===== config.mk =====
export PLATFORM = ihp-sg13g2
export DESIGN_NAME = range_rand_gen
export DESIGN_NICKNAME = d
export VERILOG_FILES = /design/src/rtl/range_rand_pkg.sv /design/src/rtl/range_rand_gen_lfsr.sv /design/src/rtl/range_rand_gen.sv
export SDC_FILE = /design/constraint.sdc
export NUM_CORES = 1
export LEC_CHECK = 0
export ABC_CLOCK_PERIOD_IN_PS = 3300
export BUFFER_PORTS_ARGS = -buffer_cell sg13g2_buf_2
export CORE_MARGIN = 22
export CORE_UTILIZATION = 61
export CTS_BUF_LIST = sg13g2_buf_2
export DETAILED_ROUTE_END_ITERATION = 10
export PLACE_DENSITY = 0.83
export SYNTH_ARGS = -nofsm -noshare
export SYNTH_HDL_FRONTEND = slang
export SYNTH_SLANG_ARGS = --single-unit

===== constraint.sdc =====
create_clock -name clk -period 3.3 [get_ports clk]
set_clock_uncertainty 0.1 [all_clocks]
set_input_delay 0.66 -clock clk [delete_from_list [all_inputs] [get_ports clk]]
set_output_delay 0.66 -clock clk [all_outputs]
set_load 0.1 [all_outputs]

===== src/rtl/range_rand_pkg.sv =====
// range_rand_pkg
// Shared types and constants for the bounded random number generator.
//   status_e : response status codes carried on resp_status
//   state_e  : control FSM states of range_rand_gen
//   TAPS_16 / TAPS_32 : Galois feedback masks for the supported LFSR widths
//   lfsr_taps() : picks the feedback mask for a given LFSR width
package range_rand_pkg;

   typedef enum logic [1:0] {
      ST_OK           = 2'd0,
      ST_BELOW_THRESH = 2'd1,
      ST_RANGE_ERR    = 2'd2,
      ST_FALLBACK     = 2'd3
   } status_e;

   typedef enum logic [1:0] {
      S_IDLE = 2'd0,
      S_DRAW = 2'd1,
      S_RESP = 2'd2
   } state_e;

   localparam logic [15:0] TAPS_16 = 16'hB400;
   localparam logic [31:0] TAPS_32 = 32'h80200003;

   // Returns the feedback mask right-aligned in 32 bits; callers slice to width.
   function automatic logic [31:0] lfsr_taps(input int unsigned w);
      return (w == 32) ? TAPS_32 : {16'h0000, TAPS_16};
   endfunction

endpackage


===== src/rtl/range_rand_gen_lfsr.sv =====
// lfsr_galois
// Right-shifting Galois LFSR that advances only when enabled.
//   clk    : rising-edge clock
//   rst    : asynchronous active-high reset, loads SEED (0 is replaced by 1)
//   enable : advance one step this cycle
//   value  : current generator state
module lfsr_galois #(
   parameter int unsigned      WIDTH = 16,
   parameter logic [WIDTH-1:0] TAPS  = 16'hB400,
   parameter logic [WIDTH-1:0] SEED  = 16'hACE1
) (
   input  logic             clk,
   input  logic             rst,
   input  logic             enable,
   output logic [WIDTH-1:0] value
);

   // An all-zero state would lock the generator, so a zero seed becomes 1.
   localparam logic [WIDTH-1:0] SEED_NZ = (SEED == '0) ? WIDTH'(1) : SEED;

   // Shift right; when the bit falling out is 1, fold the feedback mask in.
   always_ff @(posedge clk or posedge rst) begin
      if (rst) begin
         value <= SEED_NZ;
      end else if (enable) begin
         if (value[0]) begin
            value <= (value >> 1) ^ TAPS;
         end else begin
            value <= value >> 1;
         end
      end
   end

endmodule


===== src/rtl/range_rand_gen.sv =====
// range_rand_gen
// Returns a pseudo-random value in [req_lo, req_hi] by masked rejection
// sampling from a Galois LFSR, with threshold / range-error short paths and a
// fallback to req_lo after MAX_TRIES rejected draws.
//   clk, rst            : clock, asynchronous active-high reset
//   req_valid/req_ready : request handshake, bounds on req_lo/req_hi
//   resp_valid/resp_ready : response handshake
//   resp_data           : result value
//   resp_status         : OK=0, BELOW_THRESH=1, RANGE_ERR=2, FALLBACK=3
//   resp_tries          : number of draws spent on this result
// Optional build macro: RANGE_RAND_GEN_ASSERT_EN compiles in runtime assertions.
module range_rand_gen
   import range_rand_pkg::*;
#(
   parameter int unsigned       WIDTH     = 8,
   parameter int unsigned       LFSR_W    = 16,
   parameter logic [LFSR_W-1:0] SEED      = 16'hACE1,
   parameter int unsigned       THRESH    = 10,
   parameter int unsigned       MAX_TRIES = 8
) (
   input  logic             clk,
   input  logic             rst,
   input  logic             req_valid,
   output logic             req_ready,
   input  logic [WIDTH-1:0] req_lo,
   input  logic [WIDTH-1:0] req_hi,
   output logic             resp_valid,
   input  logic             resp_ready,
   output logic [WIDTH-1:0] resp_data,
   output logic [1:0]       resp_status,
   output logic [7:0]       resp_tries
);

   localparam logic [31:0]       TAPS_FULL = lfsr_taps(LFSR_W);
   localparam logic [LFSR_W-1:0] TAPS      = TAPS_FULL[LFSR_W-1:0];

   state_e            state_q, state_d;
   logic [WIDTH-1:0]  lo_q, lo_d, hi_q, hi_d;
   logic [7:0]        cnt_q, cnt_d, cnt_inc;
   logic [WIDTH-1:0]  data_q, data_d;
   status_e           status_q, status_d;
   logic [7:0]        tries_q, tries_d;

   logic [LFSR_W-1:0] lfsr_value;
   logic              lfsr_en;
   logic [WIDTH-1:0]  span, mask, cand;
   logic              unused_lfsr_bits;

   // The generator steps only while a draw is being evaluated, so results
   // depend solely on how many draws have been made since reset.
   assign lfsr_en = (state_q == S_DRAW);

   lfsr_galois #(
      .WIDTH (LFSR_W),
      .TAPS  (TAPS),
      .SEED  (SEED)
   ) u_lfsr (
      .clk    (clk),
      .rst    (rst),
      .enable (lfsr_en),
      .value  (lfsr_value)
   );

   // Only the low WIDTH generator bits feed draws; the rest are sunk here.
   assign unused_lfsr_bits = ^lfsr_value;

   // Mask is the smallest all-ones pattern covering span, so a candidate is
   // rejected with probability below one half.
   always_comb begin
      span = hi_q - lo_q;
      mask = '0;
      for (int i = 0; i < int'(WIDTH); i++) begin
         mask[i] = |(span >> i);
      end
      cand = lfsr_value[WIDTH-1:0] & mask;
   end

   assign cnt_inc     = cnt_q + 8'd1;
   assign req_ready   = (state_q == S_IDLE) && !rst;
   assign resp_valid  = (state_q == S_RESP);
   assign resp_data   = data_q;
   assign resp_status = status_q;
   assign resp_tries  = tries_q;

   // Next-state and payload logic. Short paths (threshold, bad range) go
   // straight to RESP; valid ranges draw until a candidate fits or the try
   // budget runs out.
   always_comb begin
      state_d  = state_q;
      lo_d     = lo_q;
      hi_d     = hi_q;
      cnt_d    = cnt_q;
      data_d   = data_q;
      status_d = status_q;
      tries_d  = tries_q;
      case (state_q)
         S_IDLE: begin
            if (req_valid) begin
               lo_d  = req_lo;
               hi_d  = req_hi;
               cnt_d = 8'd0;
               if (32'(req_lo) <= THRESH) begin
                  state_d  = S_RESP;
                  data_d   = '0;
                  status_d = ST_BELOW_THRESH;
                  tries_d  = 8'd0;
               end else if (req_lo > req_hi) begin
                  state_d  = S_RESP;
                  data_d   = '0;
                  status_d = ST_RANGE_ERR;
                  tries_d  = 8'd0;
               end else begin
                  state_d = S_DRAW;
               end
            end
         end
         S_DRAW: begin
            if (cand <= span) begin
               state_d  = S_RESP;
               data_d   = lo_q + cand;
               status_d = ST_OK;
               tries_d  = cnt_inc;
            end else if (cnt_inc == 8'(MAX_TRIES)) begin
               state_d  = S_RESP;
               data_d   = lo_q;
               status_d = ST_FALLBACK;
               tries_d  = cnt_inc;
            end else begin
               cnt_d = cnt_inc;
            end
         end
         S_RESP: begin
            if (resp_ready) begin
               state_d = S_IDLE;
            end
         end
         default: begin
            state_d = S_IDLE;
         end
      endcase
   end

   // State and payload registers; reset drops any request in flight.
   always_ff @(posedge clk or posedge rst) begin
      if (rst) begin
         state_q  <= S_IDLE;
         lo_q     <= '0;
         hi_q     <= '0;
         cnt_q    <= 8'd0;
         data_q   <= '0;
         status_q <= ST_OK;
         tries_q  <= 8'd0;
      end else begin
         state_q  <= state_d;
         lo_q     <= lo_d;
         hi_q     <= hi_d;
         cnt_q    <= cnt_d;
         data_q   <= data_d;
         status_q <= status_d;
         tries_q  <= tries_d;
      end
   end

`ifdef RANGE_RAND_GEN_ASSERT_EN
   // Successful and fallback results always lie inside the requested bounds.
   a_result_in_range: assert property (@(posedge clk) disable iff (rst)
      (resp_valid && (status_q == ST_OK || status_q == ST_FALLBACK))
         |-> (resp_data >= lo_q && resp_data <= hi_q))
      else $error("range_rand_gen: result outside requested bounds");

   // Error-type results carry a zero payload.
   a_error_data_zero: assert property (@(posedge clk) disable iff (rst)
      (resp_valid && (status_q == ST_RANGE_ERR || status_q == ST_BELOW_THRESH))
         |-> (resp_data == '0))
      else $error("range_rand_gen: error status with nonzero data");

   // A stalled response must not change under the consumer.
   a_payload_stable: assert property (@(posedge clk) disable iff (rst)
      (resp_valid && !resp_ready)
         |=> (resp_valid && $stable(resp_data) && $stable(resp_status)
              && $stable(resp_tries)))
      else $error("range_rand_gen: response payload changed while stalled");

   // The generator must never reach its lock-up state.
   a_lfsr_nonzero: assert property (@(posedge clk) disable iff (rst)
      (lfsr_value != '0))
      else $error("range_rand_gen: LFSR reached zero");
`endif

endmodule


===== ihp-sg13g2_excerpts/config.mk =====
# From ihp-sg13g2/config.mk (excerpt)
# The design's config.mk overrides what is set with ?=.
export DONT_USE_CELLS += \
sg13g2_lgcp_1 \
sg13g2_sighold \
sg13g2_slgcp_1 \
sg13g2_dfrbp_2
export IO_PLACER_V ?= Metal2
export IO_PLACER_H ?= Metal3
export MIN_ROUTING_LAYER    ?= Metal2
export MAX_ROUTING_LAYER    ?= Metal5

===== ihp-sg13g2_excerpts/tech.lef =====
# From ihp-sg13g2/lef/sg13g2_tech.lef (excerpt)
LAYER Metal1
  TYPE ROUTING ;
  DIRECTION HORIZONTAL ;
  PITCH 0.42 ;
  WIDTH 0.16 ;
END Metal1
LAYER Metal2
  TYPE ROUTING ;
  DIRECTION VERTICAL ;
  PITCH 0.48 ;
  WIDTH 0.20 ;
END Metal2
LAYER Metal3
  TYPE ROUTING ;
  DIRECTION HORIZONTAL ;
  PITCH 0.42 ;
  WIDTH 0.20 ;
END Metal3
LAYER Metal4
  TYPE ROUTING ;
  DIRECTION VERTICAL ;
  PITCH 0.48 ;
  WIDTH 0.20 ;
END Metal4
LAYER Metal5
  TYPE ROUTING ;
  DIRECTION HORIZONTAL ;
  PITCH 0.42 ;
  WIDTH 0.20 ;
END Metal5
# From ihp-sg13g2/lef/sg13g2_stdcell.lef (excerpt)
SITE CoreSite
  CLASS CORE ;
  SIZE 0.48 BY 3.78 ;
END CoreSite

===== ihp-sg13g2_excerpts/setRC.tcl =====
# From ihp-sg13g2/setRC.tcl (excerpt)
# kohm/um and pF/um, for estimates until the routed wires are extracted.
set_layer_rc -layer Metal2 -resistance 2.53519E-03 -capacitance 1.69121E-04
set_layer_rc -layer Metal3 -resistance 1.54329E-03 -capacitance 1.82832E-04
set_layer_rc -layer Metal4 -resistance 6.31424E-04 -capacitance 1.66454E-04
set_layer_rc -layer Metal5 -resistance 6.84051E-04 -capacitance 8.57431E-05
set_wire_rc -signal -resistance 2.07259E-03 -capacitance 1.73072E-04
set_wire_rc -clock -resistance 2.48603E-03 -capacitance 1.44812E-04

===== ihp-sg13g2_excerpts/cells.lib =====
/* Parts of the Liberty data used for synthesis and timing (excerpt, values as in the source).
   Cells: for some kinds of gate, the type with the most instances after synthesis of run 1. Some
   cells of the worst setup path after layout of run 1 are included. Delay tables are given for some
   arcs of that path, cut to the rows and columns near its slews and loads. Where several tables fit
   an arc's edges, the slowest sets its delay; tables that set no delay on this path are left out.
   Other cells, attributes and tables are omitted. */
/* ihp-sg13g2/lib/sg13g2_stdcell_typ_1p20V_25C.lib */
library (sg13g2_stdcell_typ_1p20V_25C) {
  delay_model : table_lookup;
  capacitive_load_unit (1,pf);
  leakage_power_unit : "1pW";
  time_unit : "1ns";
  voltage_unit : "1V";
  nom_temperature : 25;
  nom_voltage : 1.2;
  operating_conditions (sg13g2_stdcell_typ_1p20V_25C) {
    process : 1;
    temperature : 25;
    voltage : 1.2;
  }
  lu_table_template (TIMING_DELAY_7x7ds1) {
    variable_1 : input_net_transition;
    variable_2 : total_output_net_capacitance;
  }
  cell (sg13g2_a21o_1) {
    area : 12.7008;
    pin (X) {
      direction : "output";
      function : "((A1*A2)+B1)";
      max_capacitance : 0.3;
      timing () {
        related_pin : "B1";
        timing_sense : positive_unate;
        timing_type : combinational;
        when : "(A1 * !A2)";
        cell_rise (TIMING_DELAY_7x7ds1) {
          index_1 ("0.174, 0.3294, 0.6408");
          index_2 ("0.001, 0.0234");
          values ( \
            "0.1082, 0.178382", \
            "0.137853, 0.21279", \
            "0.178423, 0.263195" \
          );
        }
      }
    }
    pin (A1) {
      direction : "input";
      capacitance : 0.00271758;
      rise_capacitance : 0.00270998;
      fall_capacitance : 0.00272519;
    }
    pin (A2) {
      direction : "input";
      capacitance : 0.00280734;
      rise_capacitance : 0.00285139;
      fall_capacitance : 0.00276328;
    }
    pin (B1) {
      direction : "input";
      capacitance : 0.00263163;
      rise_capacitance : 0.00269596;
      fall_capacitance : 0.00256731;
    }
  }
  cell (sg13g2_a21oi_1) {
    area : 9.072;
    cell_leakage_power : 114.477;
    pin (Y) {
      direction : "output";
      function : "!((A1*A2)+B1)";
      max_capacitance : 0.3;
    }
    pin (A1) {
      direction : "input";
      capacitance : 0.00301392;
      rise_capacitance : 0.00298592;
      fall_capacitance : 0.00304192;
    }
    pin (A2) {
      direction : "input";
      capacitance : 0.00304949;
      rise_capacitance : 0.00309582;
      fall_capacitance : 0.00300316;
    }
    pin (B1) {
      direction : "input";
      capacitance : 0.00287829;
      rise_capacitance : 0.0029488;
      fall_capacitance : 0.00280779;
    }
  }
  cell (sg13g2_buf_1) {
    area : 7.2576;
    pin (X) {
      direction : "output";
      function : "A";
      max_capacitance : 0.3;
      timing () {
        related_pin : "A";
        timing_sense : positive_unate;
        timing_type : combinational;
        cell_fall (TIMING_DELAY_7x7ds1) {
          index_1 ("0.174, 0.3294, 0.6408");
          index_2 ("0.001, 0.0234");
          values ( \
            "0.105421, 0.163464", \
            "0.132725, 0.194589", \
            "0.16867, 0.237272" \
          );
        }
      }
    }
    pin (A) {
      direction : "input";
      capacitance : 0.00226339;
      rise_capacitance : 0.00229273;
      fall_capacitance : 0.00223405;
    }
  }
  cell (sg13g2_dfrbpq_1) {
    area : 48.9888;
    cell_leakage_power : 510.516;
    pin (Q) {
      direction : "output";
      function : "IQ";
      max_capacitance : 0.3;
    }
    pin (CLK) {
      direction : "input";
      capacitance : 0.00276968;
      rise_capacitance : 0.00296935;
      fall_capacitance : 0.00253673;
    }
    pin (D) {
      direction : "input";
      capacitance : 0.00141962;
      rise_capacitance : 0.00140953;
      fall_capacitance : 0.00142972;
    }
    pin (RESET_B) {
      direction : "input";
      capacitance : 0.00508666;
      rise_capacitance : 0.00509659;
      fall_capacitance : 0.00507838;
    }
    ff (IQ,IQN) {
      clear : "RESET_B'";
      clocked_on : "CLK";
      next_state : "D";
    }
  }
  cell (sg13g2_nand2_1) {
    area : 7.2576;
    cell_leakage_power : 81.2456;
    pin (Y) {
      direction : "output";
      function : "!(A*B)";
      max_capacitance : 0.3;
    }
    pin (A) {
      direction : "input";
      capacitance : 0.00288593;
      rise_capacitance : 0.00292764;
      fall_capacitance : 0.00284422;
    }
    pin (B) {
      direction : "input";
      capacitance : 0.00297812;
      rise_capacitance : 0.00309603;
      fall_capacitance : 0.0028602;
    }
  }
  cell (sg13g2_nand2b_1) {
    area : 9.072;
    pin (Y) {
      direction : "output";
      function : "!(!A_N*B)";
      max_capacitance : 0.3;
      timing () {
        related_pin : "A_N";
        timing_sense : positive_unate;
        timing_type : combinational;
        cell_fall (TIMING_DELAY_7x7ds1) {
          index_1 ("0.0186, 0.0966, 0.174");
          index_2 ("0.001, 0.0234");
          values ( \
            "0.0626503, 0.158686", \
            "0.0948581, 0.191487", \
            "0.11484, 0.211766" \
          );
        }
      }
    }
    pin (A_N) {
      direction : "input";
      capacitance : 0.00224218;
      rise_capacitance : 0.0022721;
      fall_capacitance : 0.00221226;
    }
    pin (B) {
      direction : "input";
      capacitance : 0.00302537;
      rise_capacitance : 0.00314371;
      fall_capacitance : 0.00290704;
    }
  }
  cell (sg13g2_o21ai_1) {
    area : 9.072;
    cell_leakage_power : 126.64;
    pin (Y) {
      direction : "output";
      function : "!((A1+A2)*B1)";
      max_capacitance : 0.3;
      timing () {
        related_pin : "B1";
        timing_sense : negative_unate;
        timing_type : combinational;
        when : "(!A1 * A2)";
        cell_rise (TIMING_DELAY_7x7ds1) {
          index_1 ("0.0186, 0.0966, 0.174");
          index_2 ("0.001, 0.0234, 0.039");
          values ( \
            "0.0262113, 0.103863, 0.156151", \
            "0.049992, 0.147256, 0.200681", \
            "0.0625123, 0.18345, 0.241251" \
          );
        }
      }
    }
    pin (A1) {
      direction : "input";
      capacitance : 0.00337155;
      rise_capacitance : 0.00346418;
      fall_capacitance : 0.00327892;
    }
    pin (A2) {
      direction : "input";
      capacitance : 0.0033406;
      rise_capacitance : 0.00352754;
      fall_capacitance : 0.00315366;
    }
    pin (B1) {
      direction : "input";
      capacitance : 0.00320963;
      rise_capacitance : 0.00329962;
      fall_capacitance : 0.00311964;
    }
  }
}

# Yosys cells after proc, flatten, opt, wreduce, memory -nomap -nowiden
# Index checks and enable logic that the tools add are counted.
# classes
reduce_logical,15
addsub,3
eq_ne,9
bitwise_logic,2
order_cmp,3
n_mux,27
# ops
operator,count
$mux 8,10
$pmux 8 s2,3
$mux 2,11
$mux 16,1
$add 8x1->8 const B,1
$add 8x8->8,1
$and 8x8->8,1
$eq 8x4->1 const B,1
$gt 8x8->1,1
$le 8x4->1 const B,1
$le 8x8->1,1
$reduce_and 4->1,2
$reduce_or 8->1,1
$sub 8x8->8,1
$reduce_or 7->1,1
$ne 2x2->1 const B,3
$ne 3x1->1 const B,2
$pmux 2 s3,1
$reduce_or 6->1,1
$reduce_or 5->1,1
$not 3->4,1
$pmux 2 s2,1
$reduce_or 4->1,1
$reduce_and 3->1,1
other kinds (10),10
# totals
ff_bits,60
wordCells,67
inputBits,20

# Longest topological paths before layout
# Gate-level depths: netlist of run 1.
# depth
word_depth,6
mapped_depth,21

# By module
# Synthesis of run 1 repeated with hierarchy kept, for this count alone.
# hier_totals
hier_cells,516
hier_area_um2,7665.6
# modules_own_cells
mod,cells_each,area_each_um2,n_inst
range_rand_gen,458,6373.8,1
lfsr_galois,58,1291.9,1

# Least setup slack after synthesis of run 1
# Ideal clock, no wire load.
# synth_path
path_kind,register to register
startpoint,register lo_q[0]
endpoint,"register data_q[6], in the netlist resp_data[6]"
n_path_buf,3
arrival_ps,2308
synth_period_minus_slack_ps,2530
stages_incl_launch_ff,19
path_slack_ps,770
required_time_ps,3078
cell_sequence,dfrbpq_1 nor2b_2 a221oi_1 buf_4 o21ai_1 buf_8 a21oi_2 or3_2 a221oi_1 a21oi_2 or2_1 a221oi_1 o21ai_1 a221oi_1 buf_2 o21ai_1 a21o_1 or4_1 nand3_1
# synth_between
elab_chain_len,6
elab_cells_between_ends,15
cone_classes,add/sub (2); order compare (1); eq/ne (1); mux (2); bitwise (1); reduce/logical (8)
# synth_rtl
element,line,source
"start, declared",range_rand_gen.sv:38,"logic [WIDTH-1:0] lo_q, lo_d, hi_q, hi_d;"
"start signal, assigned",range_rand_gen.sv:155,lo_q <= lo_d;
$sub 8x8->8,range_rand_gen.sv:70,span = hi_q - lo_q;
"$reduce_or 8->1, or another cell as far along",range_rand_gen.sv:73,mask[i] = |(span >> i);
$and 8x8->8,range_rand_gen.sv:75,cand = lfsr_value[WIDTH-1:0] & mask;
$add 8x8->8 / $le 8x8->1 (equally long branches),"range_rand_gen.sv:120, range_rand_gen.sv:118",
$mux 8 / $ne 3x1->1 (equally long branches),n/a,
$pmux 8 s2 / $reduce_and 4->1 (equally long branches),n/a,
"end signal, assigned",range_rand_gen.sv:158,data_q <= data_d;
"end, declared",range_rand_gen.sv:40,"logic [WIDTH-1:0] data_q, data_d;"
# Parallel ways exist; a longest one is shown, timed or not.
# A chain may end at the register's enable or synchronous reset.

# Worst setup path after layout of run 1
# layout_path
startpoint,register lo_q[1]
endpoint,register cnt_q[7]
# layout_between
elab_chain_len,6
elab_cells_between_ends,12
cone_classes,add/sub (1); order compare (1); eq/ne (1); bitwise (1); reduce/logical (8)
# layout_rtl
element,line,source
$sub 8x8->8 (*),range_rand_gen.sv:70,
"$reduce_or 8->1, or another cell as far along",range_rand_gen.sv:73,
$and 8x8->8,range_rand_gen.sv:75,
$le 8x8->1 (*),range_rand_gen.sv:118,if (cand <= span) begin
$ne 2x2->1 (no line) (*),n/a,
$reduce_and 4->1 (no line) (*),n/a,
"end signal, assigned",range_rand_gen.sv:157,cnt_q <= cnt_d;
"end, declared",range_rand_gen.sv:39,"logic [7:0] cnt_q, cnt_d, cnt_inc;"
# Every way passes the cells marked *; elsewhere a longest branch is shown, timed or not.

# Use of the excerpt's cells after synthesis of run 1
# synth_cells_by_type
lib_cell,count,area_um2
dfrbpq_1,60,2939.3
o21ai_1,58,526.2
nand2_1,55,399.2
a21oi_1,26,235.9
a21o_1,19,241.3
nand2b_1,19,172.4
buf_1,17,123.4
other types (32),212,2458.4
total,466,7096.0

# Slew, load and delay along the final worst setup path of run 1
# Extracted parasitics: loads include the wires, and delays are computed at the effective capacitance, not at the whole load.
# layout_launch
path_kind,register to register
launch_clock_arrival_ns,0.3127
# layout_arcs
lib_cell,arc,edge_in_out,input_wire_delay_ns,in_slew_ns,load_pF,cell_delay_ns
dfrbpq_1,CLK -> Q,rise -> fall,0.0000,0.0569,0.0357,0.2548
nand2b_1,A_N -> Y,fall -> fall,0.0002,0.1146,0.0082,0.1304
a221oi_1,B2 -> Y,fall -> rise,0.0001,0.0649,0.0275,0.3607
o21ai_1,A1 -> Y,rise -> fall,0.0005,0.3948,0.0188,0.2383
buf_1,A -> X,fall -> fall,0.0002,0.1747,0.0074,0.1221
and3_1,A -> X,fall -> fall,0.0001,0.0366,0.0083,0.0869
nor4_2,A -> Y,fall -> rise,0.0001,0.0404,0.0146,0.1997
nand2_1,A -> Y,rise -> fall,0.0003,0.1807,0.0242,0.2069
and2_1,B -> X,fall -> fall,0.0003,0.1652,0.0083,0.1374
o21ai_1,B1 -> Y,fall -> rise,0.0001,0.0390,0.0065,0.0527
a22oi_1,B2 -> Y,rise -> fall,0.0001,0.1048,0.0050,0.0815
a221oi_1,C1 -> Y,fall -> rise,0.0000,0.0690,0.0135,0.1740
buf_1,A -> X,rise -> rise,0.0002,0.2282,0.0309,0.2024
nand2b_1,A_N -> Y,rise -> rise,0.0002,0.1326,0.0099,0.1214
nand2b_1,B -> Y,rise -> fall,0.0001,0.0684,0.0396,0.2217
nor4_1,C -> Y,fall -> rise,0.0004,0.2321,0.0059,0.2106
a21o_1,B1 -> X,rise -> rise,0.0001,0.1760,0.0023,0.1126
# layout_capture
arrival_ns,3.2297
required_time_ns,3.3975
path_slack_ns,0.1677

==> impl_metrics.toml, run 1 <==
[drt]
drt_iter0_drc = 256
routed-via-count = 3462
drt-pass1-iter-count = 4
route.detailed.drc = 0
wl_um = 12280
routedWlPerCell_um = 23.44
drt.antenna.violating_nets = 0
post_drt_via_cell_ratio = 6.607

[setup_path]
crit_arrival_ps = 3230
critical_path.max_stage_delay_ps = 360
crit_type = "reg2reg"
worst_path_cell_chain = "nand2b_1 -> a221oi_1 -> o21ai_1 -> buf_1 -> and3_1 -> nor4_2 -> nand2_1 -> and2_1 -> o21ai_1 -> a22oi_1 -> a221oi_1 -> buf_1 -> nand2b_1 -> nand2b_1 -> nor4_1 -> a21o_1"
cp-end-kind = "register"
crit_path_top_delay_cell = "sg13g2_a221oi_1"
required_time_of_the_critical_path_ps = 3400
critical_path_buf_inv_count = 2
critical-path-top-cell-by-count = "sg13g2_nand2b_1"
worst_setup_path_start_kind = "register"
cp_top_family = "simple AND/OR/NAND/NOR gates"
worstPathMaxFanout = 8

[global_routing]
grt_max_degree = 17
grt_overflow = 0
antenna_found_initial = 0
grt_pass1_wl_um = 19840
gr-usage-all-layers = 0.07280
via_count_of_the_first_global_routing_pass = 3297

[layout]
diodes = 0
drive_gt1_frac = 0.1489
multiInputGateArea_um2 = 3591
fill_cells = 581
areaGrowthSynthToFinish_pct = 4.628
mostFrequentLayoutCells = "sg13g2_dfrbpq_1 (60), sg13g2_o21ai_1 (58), sg13g2_buf_2 (57), sg13g2_nand2_1 (55), sg13g2_buf_1 (31)"
layout_commonest_cell = "sg13g2_dfrbpq_1"
share_of_the_core_filled_with_cells_in_the_final_layout = 0.6524
layout.nets = 542
final-seq-area_um2 = 2939

[floorplanning]
core_um2 = 11380
ioPinCount = 40
floorplan.initialDensity = 0.6236
die_w_um = 151.9
die_h_um = 151.9
core.rowCount = 28
die_area_um2 = 23060
tap_cells = 0

[synthesis]
synth.yosys.warnings = 1
synth_area_per_cell_um2 = 15.23
synth_cell_type_count = 39
synthCells = 466
synth_seq_area_share = 0.4142
mappedNetlistArea_um2 = 7096
postSynthRegisterBits = 60
synth_fp_nets = 486
ys_dominant_reg_cell = "sg13g2_dfrbpq_1"

[power_and_ir_drop]
vdd.ir_drop.worst_mv = 7.975
netSwitchingPower_mw = 1.618
total_power_mw = 3.882
p_int_mw = 2.263
part_of_the_total_power_dissipated_in_the_clock_network = 0.069
cellPowerDensity_nw_per_um2 = 522.8
power_switching_share = 0.4169
power.share.combinational = 0.546
standby_leakage_power_nw = 282.5
p_seq_frac = 0.385

[clocking]
cts_h_tree_lvls = 4
cts_sinks = 60
cts_tree = "built"
insertion_delay_ps = 310
cts_buffer_depth = 2
clkSlewWorstSetupHoldPaths_ps = 60
post_cts_hold_buffer_count = 0
cts_root_buf = "sg13g2_buf_2"
cts_made_buffers = 17

[placed_design]
gp_congestion = 0.5000
i_o_buffers = 39
place.detailed.hpwl_um = 9525

[status]
violations = "fanout limit"
outcome = "finished, violations left"

[sta]
timing_hold_violations_final = 0
timing.slew.headroom = 0.8426
final_min_period_over_clock_period = 0.9492
worst-slew-pin-transition_ps = 394.8
finalWorstPathRequiredPeriod_ps = 3132
setup_viol = 0
number_of_max_slew_violations_in_the_final_report = 0
fanout_violations = 1
hold_slack_ps = 186.3
fmax_mhz = 319.3

[job]
max_cap_viol = 0

[worst_hold_path]
hold_path_class = "reg2reg"
[metal layers]
layer   vias up  wire, um  GRT usage
Metal1     1766         -          -
Metal2     1576      6496     0.1919
Metal5        -        15          0
Metal4        4       599  0.0003944
Metal3      116      5171     0.1091
[sequential cells by signal (all words and copies together) (netlist names)]
| signal | cells |
|---|---|
| state_q | 2 |
| hi_q | 8 |
| resp_status | 2 |
| u_lfsr.value | 16 |
| resp_tries | 8 |
| resp_data | 8 |
| lo_q | 8 |
| cnt_q | 8 |
[worst paths after layout]
| kind | startpoint | to | slack [ps] | depth (start not counted) |
|---|---|---|---|---|
| max | lo_q[1] | cnt_q[7] | 170 | 16 |
| min | u_lfsr.value[8] | u_lfsr.value[7] | 190 | 1 |
| max reg2reg | lo_q[1] | cnt_q[7] | 170 | 16 |
| min reg2reg | u_lfsr.value[8] | u_lfsr.value[7] | 190 | 1 |
| max in group asynchronous | rst | u_lfsr.value[9] | 1750 | 5 |
| min in group asynchronous | rst | cnt_q[3] | 620 | 2 |
[synthesized netlist by cell type, types with 8 or more instances]
| library cell | instances | area [um^2] |
|---|---|---|
| sg13g2_xnor2_1 | 17 | 246.8 |
| sg13g2_dfrbpq_1 | 60 | 2939 |
| sg13g2_nor2_1 | 25 | 181.4 |
| sg13g2_mux2_1 | 17 | 308.4 |
| sg13g2_and2_1 | 8 | 72.58 |
| sg13g2_a21oi_1 | 26 | 235.9 |
| sg13g2_nor3_1 | 17 | 154.2 |
| sg13g2_a21o_1 | 19 | 241.3 |
| sg13g2_buf_1 | 17 | 123.4 |
| sg13g2_nand2_1 | 55 | 399.2 |
| sg13g2_o21ai_1 | 58 | 526.2 |
| sg13g2_inv_1 | 20 | 108.9 |
| sg13g2_nand3_1 | 20 | 181.4 |
| sg13g2_buf_8 | 9 | 212.3 |
| sg13g2_xor2_1 | 9 | 130.6 |
| sg13g2_nand2b_1 | 19 | 172.4 |
| sg13g2_a221oi_1 | 9 | 130.6 |
[timing repair]
action,4_1_cts,5_1_grt
setup buffers,0,3
setup endpoints to repair,0,6
resized for setup,0,0
endpoints found under the hold margin,0,0
[layout make-up]
class,instances,area share
Sequential cell,60,0.3959
Timing Repair Buffer,71,0.07918
Inverter,23,0.01760
Clock buffer,17,0.02077
Multi-Input combinational cell,349,0.4836
Clock inverter,4,0.002933
[stage by stage]
step                      instances  setup TNS (ps)  setup slack [ps]  area, um^2
after global placement          500               0             389.8        7227
after floorplan                 466               0             770.4        7096
after CTS                       521               0             199.0        7403
final                           524               0             167.7        7425
after global routing            524          -14.60            -14.60        7425
after detailed placement        500               0             239.6        7227
[cells by family after synthesis]
family | share of synthesized area
buf+inv | 0.07978
simple gates | 0.2360
compound gates | 0.1705
xor+xnor | 0.05318
mux | 0.04628
flops | 0.4142
[power groups by stage]
stage	clock [mW]	sequential [mW]	combinational, mW
detailed placement	0	1.51	2.06
floorplan	0	1.57	1.77
global route	0.306	1.52	2.30
global placement	0	1.50	1.99
finish	0.266	1.50	2.12
CTS	0.275	1.50	2.08
Power figures use the tool's default switching activity.
==> inputs of run 2 (changes only) <==
--- a/config.mk
+++ b/config.mk
@@ -7,11 +7,10 @@
 export LEC_CHECK = 0
 export ABC_CLOCK_PERIOD_IN_PS = 3300
 export BUFFER_PORTS_ARGS = -buffer_cell sg13g2_buf_2
-export CORE_MARGIN = 22
 export CORE_UTILIZATION = 61
 export CTS_BUF_LIST = sg13g2_buf_2
 export DETAILED_ROUTE_END_ITERATION = 10
-export PLACE_DENSITY = 0.83
+export PLACE_DENSITY_LB_ADDON = 0.3
 export SYNTH_ARGS = -nofsm -noshare
 export SYNTH_HDL_FRONTEND = slang
 export SYNTH_SLANG_ARGS = --single-unit
==> impl_metrics.toml, run 2 (synthesis gave the netlist of run 1 again) <==
[placed_design]
i_o_buffers = 39
dp_worst_setup_slack_ps = 146.2
numPlacedInstances = 504
gp_congestion = 0.5147
place.detailed.hpwl_um = 9514

[job]
max_cap_viol = 0

[setup_path]
critical-path-top-cell-by-count = "sg13g2_a221oi_1"
crit_type = "reg2reg"
worst_path_cell_chain = "nand2b_1 -> a221oi_1 -> buf_1 -> o21ai_1 -> nand2_1 -> xor2_1 -> a221oi_1 -> nor3_1 -> o21ai_1 -> a22oi_1 -> a221oi_1 -> buf_2 -> nand2b_1 -> nand3_1 -> buf_1 -> nor3_1 -> mux2_1 -> a21o_1"
cp-end-kind = "register"
worst_setup_path_start_kind = "register"
crit_arrival_ps = 3080
critical_path_buf_inv_count = 3
worstPathMaxFanout = 8
crit_path_top_delay_cell = "sg13g2_nand3_1"
r2r-start = "lo_q[1]"
required_time_of_the_critical_path_ps = 3400
critPathLaunch = "lo_q[1]"
cp_top_family = "compound AO/OA/AOI/OAI gates"
critical_path.max_stage_delay_ps = 290

[floorplanning]
ioPinCount = 40
core_um2 = 11380
core.rowCount = 28
die_h_um = 142.9
die_w_um = 142.9
floorplan.initialDensity = 0.6236
tap_cells = 0
die_area_um2 = 20410

[sta]
final_min_period_over_clock_period = 0.9049
final.setup.tns_ps = 0
number_of_max_slew_violations_in_the_final_report = 0
setup_ws_ps = 313.8
setup_viol = 0
rsz0062_at_grt = "false"
worst-slew-pin-transition_ps = 318.2
fanout_violations = 1
fmax_mhz = 334.9
finalWorstPathRequiredPeriod_ps = 2986
timing.slew.headroom = 0.8731
timing_hold_violations_final = 0

[status]
outcome = "finished, violations left"
violations = "fanout limit"

[clocking]
insertion_delay_ps = 320
cts.repair_timing.setup_buffer_count = 0
cts_made_buffers = 17
cts_sinks = 60
cts_buffer_depth = 2
cts_h_tree_lvls = 4
post_cts_hold_buffer_count = 0
cts_root_buf = "sg13g2_buf_2"
cts_tree = "built"
clkSlewWorstSetupHoldPaths_ps = 50
post_cts_resized = 0

[worst_hold_path]
hold_path_class = "reg2reg"
holdCritStartpoint = "u_lfsr.value[10]"

[drt]
routedWlPerCell_um = 22.55
route.detailed.drc = 0
drt.antenna.violating_nets = 0
wl_metal3_um = 5431
drt_iter0_drc = 195
wl_um = 12040
route.metal4.wl_um = 412
drt-pass1-iter-count = 4
post_drt_via_cell_ratio = 6.262
wl_metal2_um = 6199
routed-via-count = 3344

[layout]
multiInputGateArea_um2 = 3591
fill_cells = 575
areaGrowthSynthToFinish_pct = 5.676
layout.nets = 552
regMostFlops = "u_lfsr.value"
layoutNonFillerInstCount = 534
mostFrequentLayoutCells = "sg13g2_dfrbpq_1 (60), sg13g2_o21ai_1 (58), sg13g2_buf_2 (58), sg13g2_nand2_1 (55), sg13g2_buf_1 (40)"
final-seq-area_um2 = 2939
drive_gt1_frac = 0.1479
diodes = 0
layout_commonest_cell = "sg13g2_dfrbpq_1"
largest_register_ff_count = 16

[global_routing]
via_count_of_the_first_global_routing_pass = 3392
grt_overflow = 0
antenna_found_initial = 0
gr-usage-all-layers = 0.08402
grt_max_degree = 17
grt_pass1_wl_um = 19850

[power_and_ir_drop]
vdd.ir_drop.worst_mv = 13.38
standby_leakage_power_nw = 280.1
total_power_mw = 3.930
cellPowerDensity_nw_per_um2 = 524.0
## run 2: cell types whose count changed in the layout (fill, tap and decap cells not counted), sizes merged
cell	delta
buf	+10
## run 2: worst paths after layout
path                                    to  cells past startpoint  slack [ps]
max in group asynchronous  u_lfsr.value[1]                      5        1880
hold / removal             u_lfsr.value[9]                      1         180
hold reg to reg            u_lfsr.value[9]                      1         180
setup / recovery              resp_data[5]                     18         310
min in group asynchronous     resp_data[5]                      2         540
setup reg to reg              resp_data[5]                     18         310
## run 2: layout make-up
type                            instances  area share
Inverter                               23     0.01742
Clock buffer                           17     0.02057
Timing Repair Buffer                   81     0.08831
Sequential cell                        60      0.3920
Clock inverter                          4    0.002903
Multi-Input combinational cell        349      0.4788
## run 2: routing by layer
metal | share of wire | up-vias | GRT usage
Metal1 | - | 1780 | -
Metal2 | 0.51 | 1481 | 0.2057
Metal3 | 0.45 | 83 | 0.1378
Metal5 | 0 | - | 0
Metal4 | 0.034 | 0 | 0
## run 2: through the flow
stage               hold WS, ps  utilization  cell area, um^2
CTS                       189.7       0.6529             7430
global route              207.2       0.6590             7499
finish                    180.2       0.6590             7499
global placement          169.9       0.6374             7254
floorplan                 157.0            -             7096
detailed placement        176.2       0.6374             7254
## run 2: report_power, final
| part | internal (mW) | total [mW] | switching (mW) |
|---|---|---|---|
| Clock | 0.103 | 0.267 | 0.163 |
| Combinational | 0.882 | 2.18 | 1.29 |
| Sequential | 1.33 | 1.49 | 0.162 |
| Total | 2.31 | 3.93 | 1.62 |
==> inputs of run 3 (changes only) <==
--- a/config.mk
+++ b/config.mk
@@ -7,6 +7,7 @@
 export LEC_CHECK = 0
 export ABC_CLOCK_PERIOD_IN_PS = 3300
 export BUFFER_PORTS_ARGS = -buffer_cell sg13g2_buf_2
+export CORE_MARGIN = 20
 export CORE_UTILIZATION = 61
 export CTS_BUF_LIST = sg13g2_buf_2
 export DETAILED_ROUTE_END_ITERATION = 10
==> impl_metrics.toml, run 3 (synthesis gave the netlist of run 1 again) <==
[status]
outcome = "finished, violations left"
violations = "fanout limit"

[global_routing]
antenna_found_initial = 0
grt_pass1_wl_um = 20070
gr-usage-all-layers = 0.07994
grt_overflow = 0
via_count_of_the_first_global_routing_pass = 3396
grt_max_degree = 17

[worst_hold_path]
holdPathStages = 1
hold_path_class = "reg2reg"

[layout]
drive_gt1_frac = 0.1523
diodes = 0
fill_cells = 549
regMostFlops = "u_lfsr.value"
layoutNonFillerInstCount = 532
layout.nets = 550
largest_register_ff_count = 16
mostFrequentLayoutCells = "sg13g2_buf_2 (60), sg13g2_dfrbpq_1 (60), sg13g2_o21ai_1 (58), sg13g2_nand2_1 (55), sg13g2_buf_1 (36)"
share_of_the_core_filled_with_cells_in_the_final_layout = 0.6824
areaGrowthSynthToFinish_pct = 5.523

[sta]
finalWorstPathRequiredPeriod_ps = 3083
hold_slack_ps = 188.8
setup_viol = 0
final_min_period_over_clock_period = 0.9342
timing.slew.headroom = 0.8707
worst-slew-pin-transition_ps = 324.2
number_of_max_slew_violations_in_the_final_report = 0
fmax_mhz = 324.4
fanout_violations = 1
timing_hold_violations_final = 0

[drt]
wl_um = 12380
drt-pass1-iter-count = 4
route.detailed.drc = 0
post_drt_via_cell_ratio = 6.468
routedWlPerCell_um = 23.28
drt_iter0_drc = 217
drt.antenna.violating_nets = 0
routed-via-count = 3441

[clocking]
cts_made_buffers = 17
cts_tree = "built"
insertion_delay_ps = 320
post_cts_hold_buffer_count = 0
clkSlewWorstSetupHoldPaths_ps = 50
cts_h_tree_lvls = 4
cts_sinks = 60
cts_root_buf = "sg13g2_buf_2"
cts_buffer_depth = 2

[power_and_ir_drop]
standby_leakage_power_nw = 255.8
vdd.ir_drop.worst_mv = 14.79
cellPowerDensity_nw_per_um2 = 523.1

[floorplanning]
core_um2 = 10970
core.rowCount = 27
floorplan.initialDensity = 0.6467
die_h_um = 147.9
ioPinCount = 40
die_w_um = 147.9
tap_cells = 0
die_area_um2 = 21860

[setup_path]
reg2reg_slack_ps = 220
crit_type = "reg2reg"
required_time_of_the_critical_path_ps = 3380
critical_path_buf_inv_count = 3
crit_arrival_ps = 3160
cp_top_family = "compound AO/OA/AOI/OAI gates"
cp-end-kind = "register"
critical_path.max_stage_delay_ps = 310
ff2ff_path_depth = 18
critical_path_depth = 18
worst_path_cell_chain = "nand2b_1 -> a221oi_1 -> o21ai_1 -> buf_2 -> buf_1 -> a21oi_2 -> o21ai_1 -> a221oi_1 -> a21oi_2 -> or2_1 -> a221oi_1 -> o21ai_1 -> a221oi_1 -> buf_2 -> nand2b_1 -> nand4_1 -> xnor2_1 -> o21ai_1"
worst_setup_path_start_kind = "register"
crit_path_top_delay_cell = "sg13g2_a221oi_1"
worstPathMaxFanout = 8
critPathLaunch = "lo_q[1]"
cp-endpoint = "resp_data[7]"
worst_reg2reg_path_endpoint = "resp_data[7]"
r2r-start = "lo_q[1]"

[placed_design]
gp_congestion = 0.5203
place.detailed.hpwl_um = 9506
numPlacedInstances = 503
i_o_buffers = 39

[job]
max_cap_viol = 0
-- run 3: changes by cell type in the layout (fill, tap and decap cells not counted), sizes merged --
cell / change
buf: -2
-- run 3: through the flow --
step	total power, mW	setup TNS [ps]	instance area, um^2	worst slack, ps
after floorplan	3.340	0	7096	770.4
after global placement	3.523	0	7250	323.5
after detailed placement	3.576	0	7250	79.96
after CTS	3.849	0	7426	71.34
after global routing	4.186	-64.56	7488	-47.03
final	3.917	0	7488	217.2
-- run 3: worst min path at each step --
stage,start,end,slack [ps]
finish,u_lfsr.value[15],u_lfsr.value[14],190
global route,u_lfsr.value[15],u_lfsr.value[14],210
CTS,u_lfsr.value[15],u_lfsr.value[14],190
detailed placement,u_lfsr.value[8],u_lfsr.value[7],170
global placement,u_lfsr.value[15],u_lfsr.value[14],170
floorplan,u_lfsr.value[15],u_lfsr.value[14],160
-- run 3: report_power, final --
part | switching (mW) | internal, mW
clock network | 0.165 | 0.103
logic | 1.30 | 0.863
registers | 0.159 | 1.33
total | 1.63 | 2.29
-- run 3: what timing repair did --
action | CTS | global route
setup buffers | 0 | 8
resized for setup | 0 | 0
setup endpoints to repair | 0 | 16
-- run 3: worst reg2reg max path, stage by stage, from the launching register on --
cell	delay [ps]
sg13g2_dfrbpq_1	260
sg13g2_nand2b_1	140
sg13g2_a221oi_1	310
sg13g2_o21ai_1	150
sg13g2_buf_2	130
sg13g2_buf_1	90
sg13g2_a21oi_2	70
sg13g2_o21ai_1	140
sg13g2_a221oi_1	220
sg13g2_a21oi_2	110
sg13g2_or2_1	130
sg13g2_a221oi_1	250
sg13g2_o21ai_1	150
sg13g2_a221oi_1	170
sg13g2_buf_2	140
sg13g2_nand2b_1	80
sg13g2_nand4_1	130
sg13g2_xnor2_1	120
sg13g2_o21ai_1	90
-- run 3: layout make-up --
cell class              count  area (um^2)  area share
clock inverters             4        21.77    0.002908
multi-input cells         349         3591      0.4795
clock buffers              17        154.2     0.02060
inverters                  23        130.6     0.01745
repair buffers             79        651.4     0.08699
flip-flops and latches     60         2939      0.3925
-- run 3: metal layers --
layer / wire length [um] / up-vias / track usage
Metal5: 0 / - / 0
Metal4: 493 / 0 / 0.001710
Metal2: 6287 / 1574 / 0.1952
Metal3: 5601 / 92 / 0.1308
Metal1: - / 1775 / -
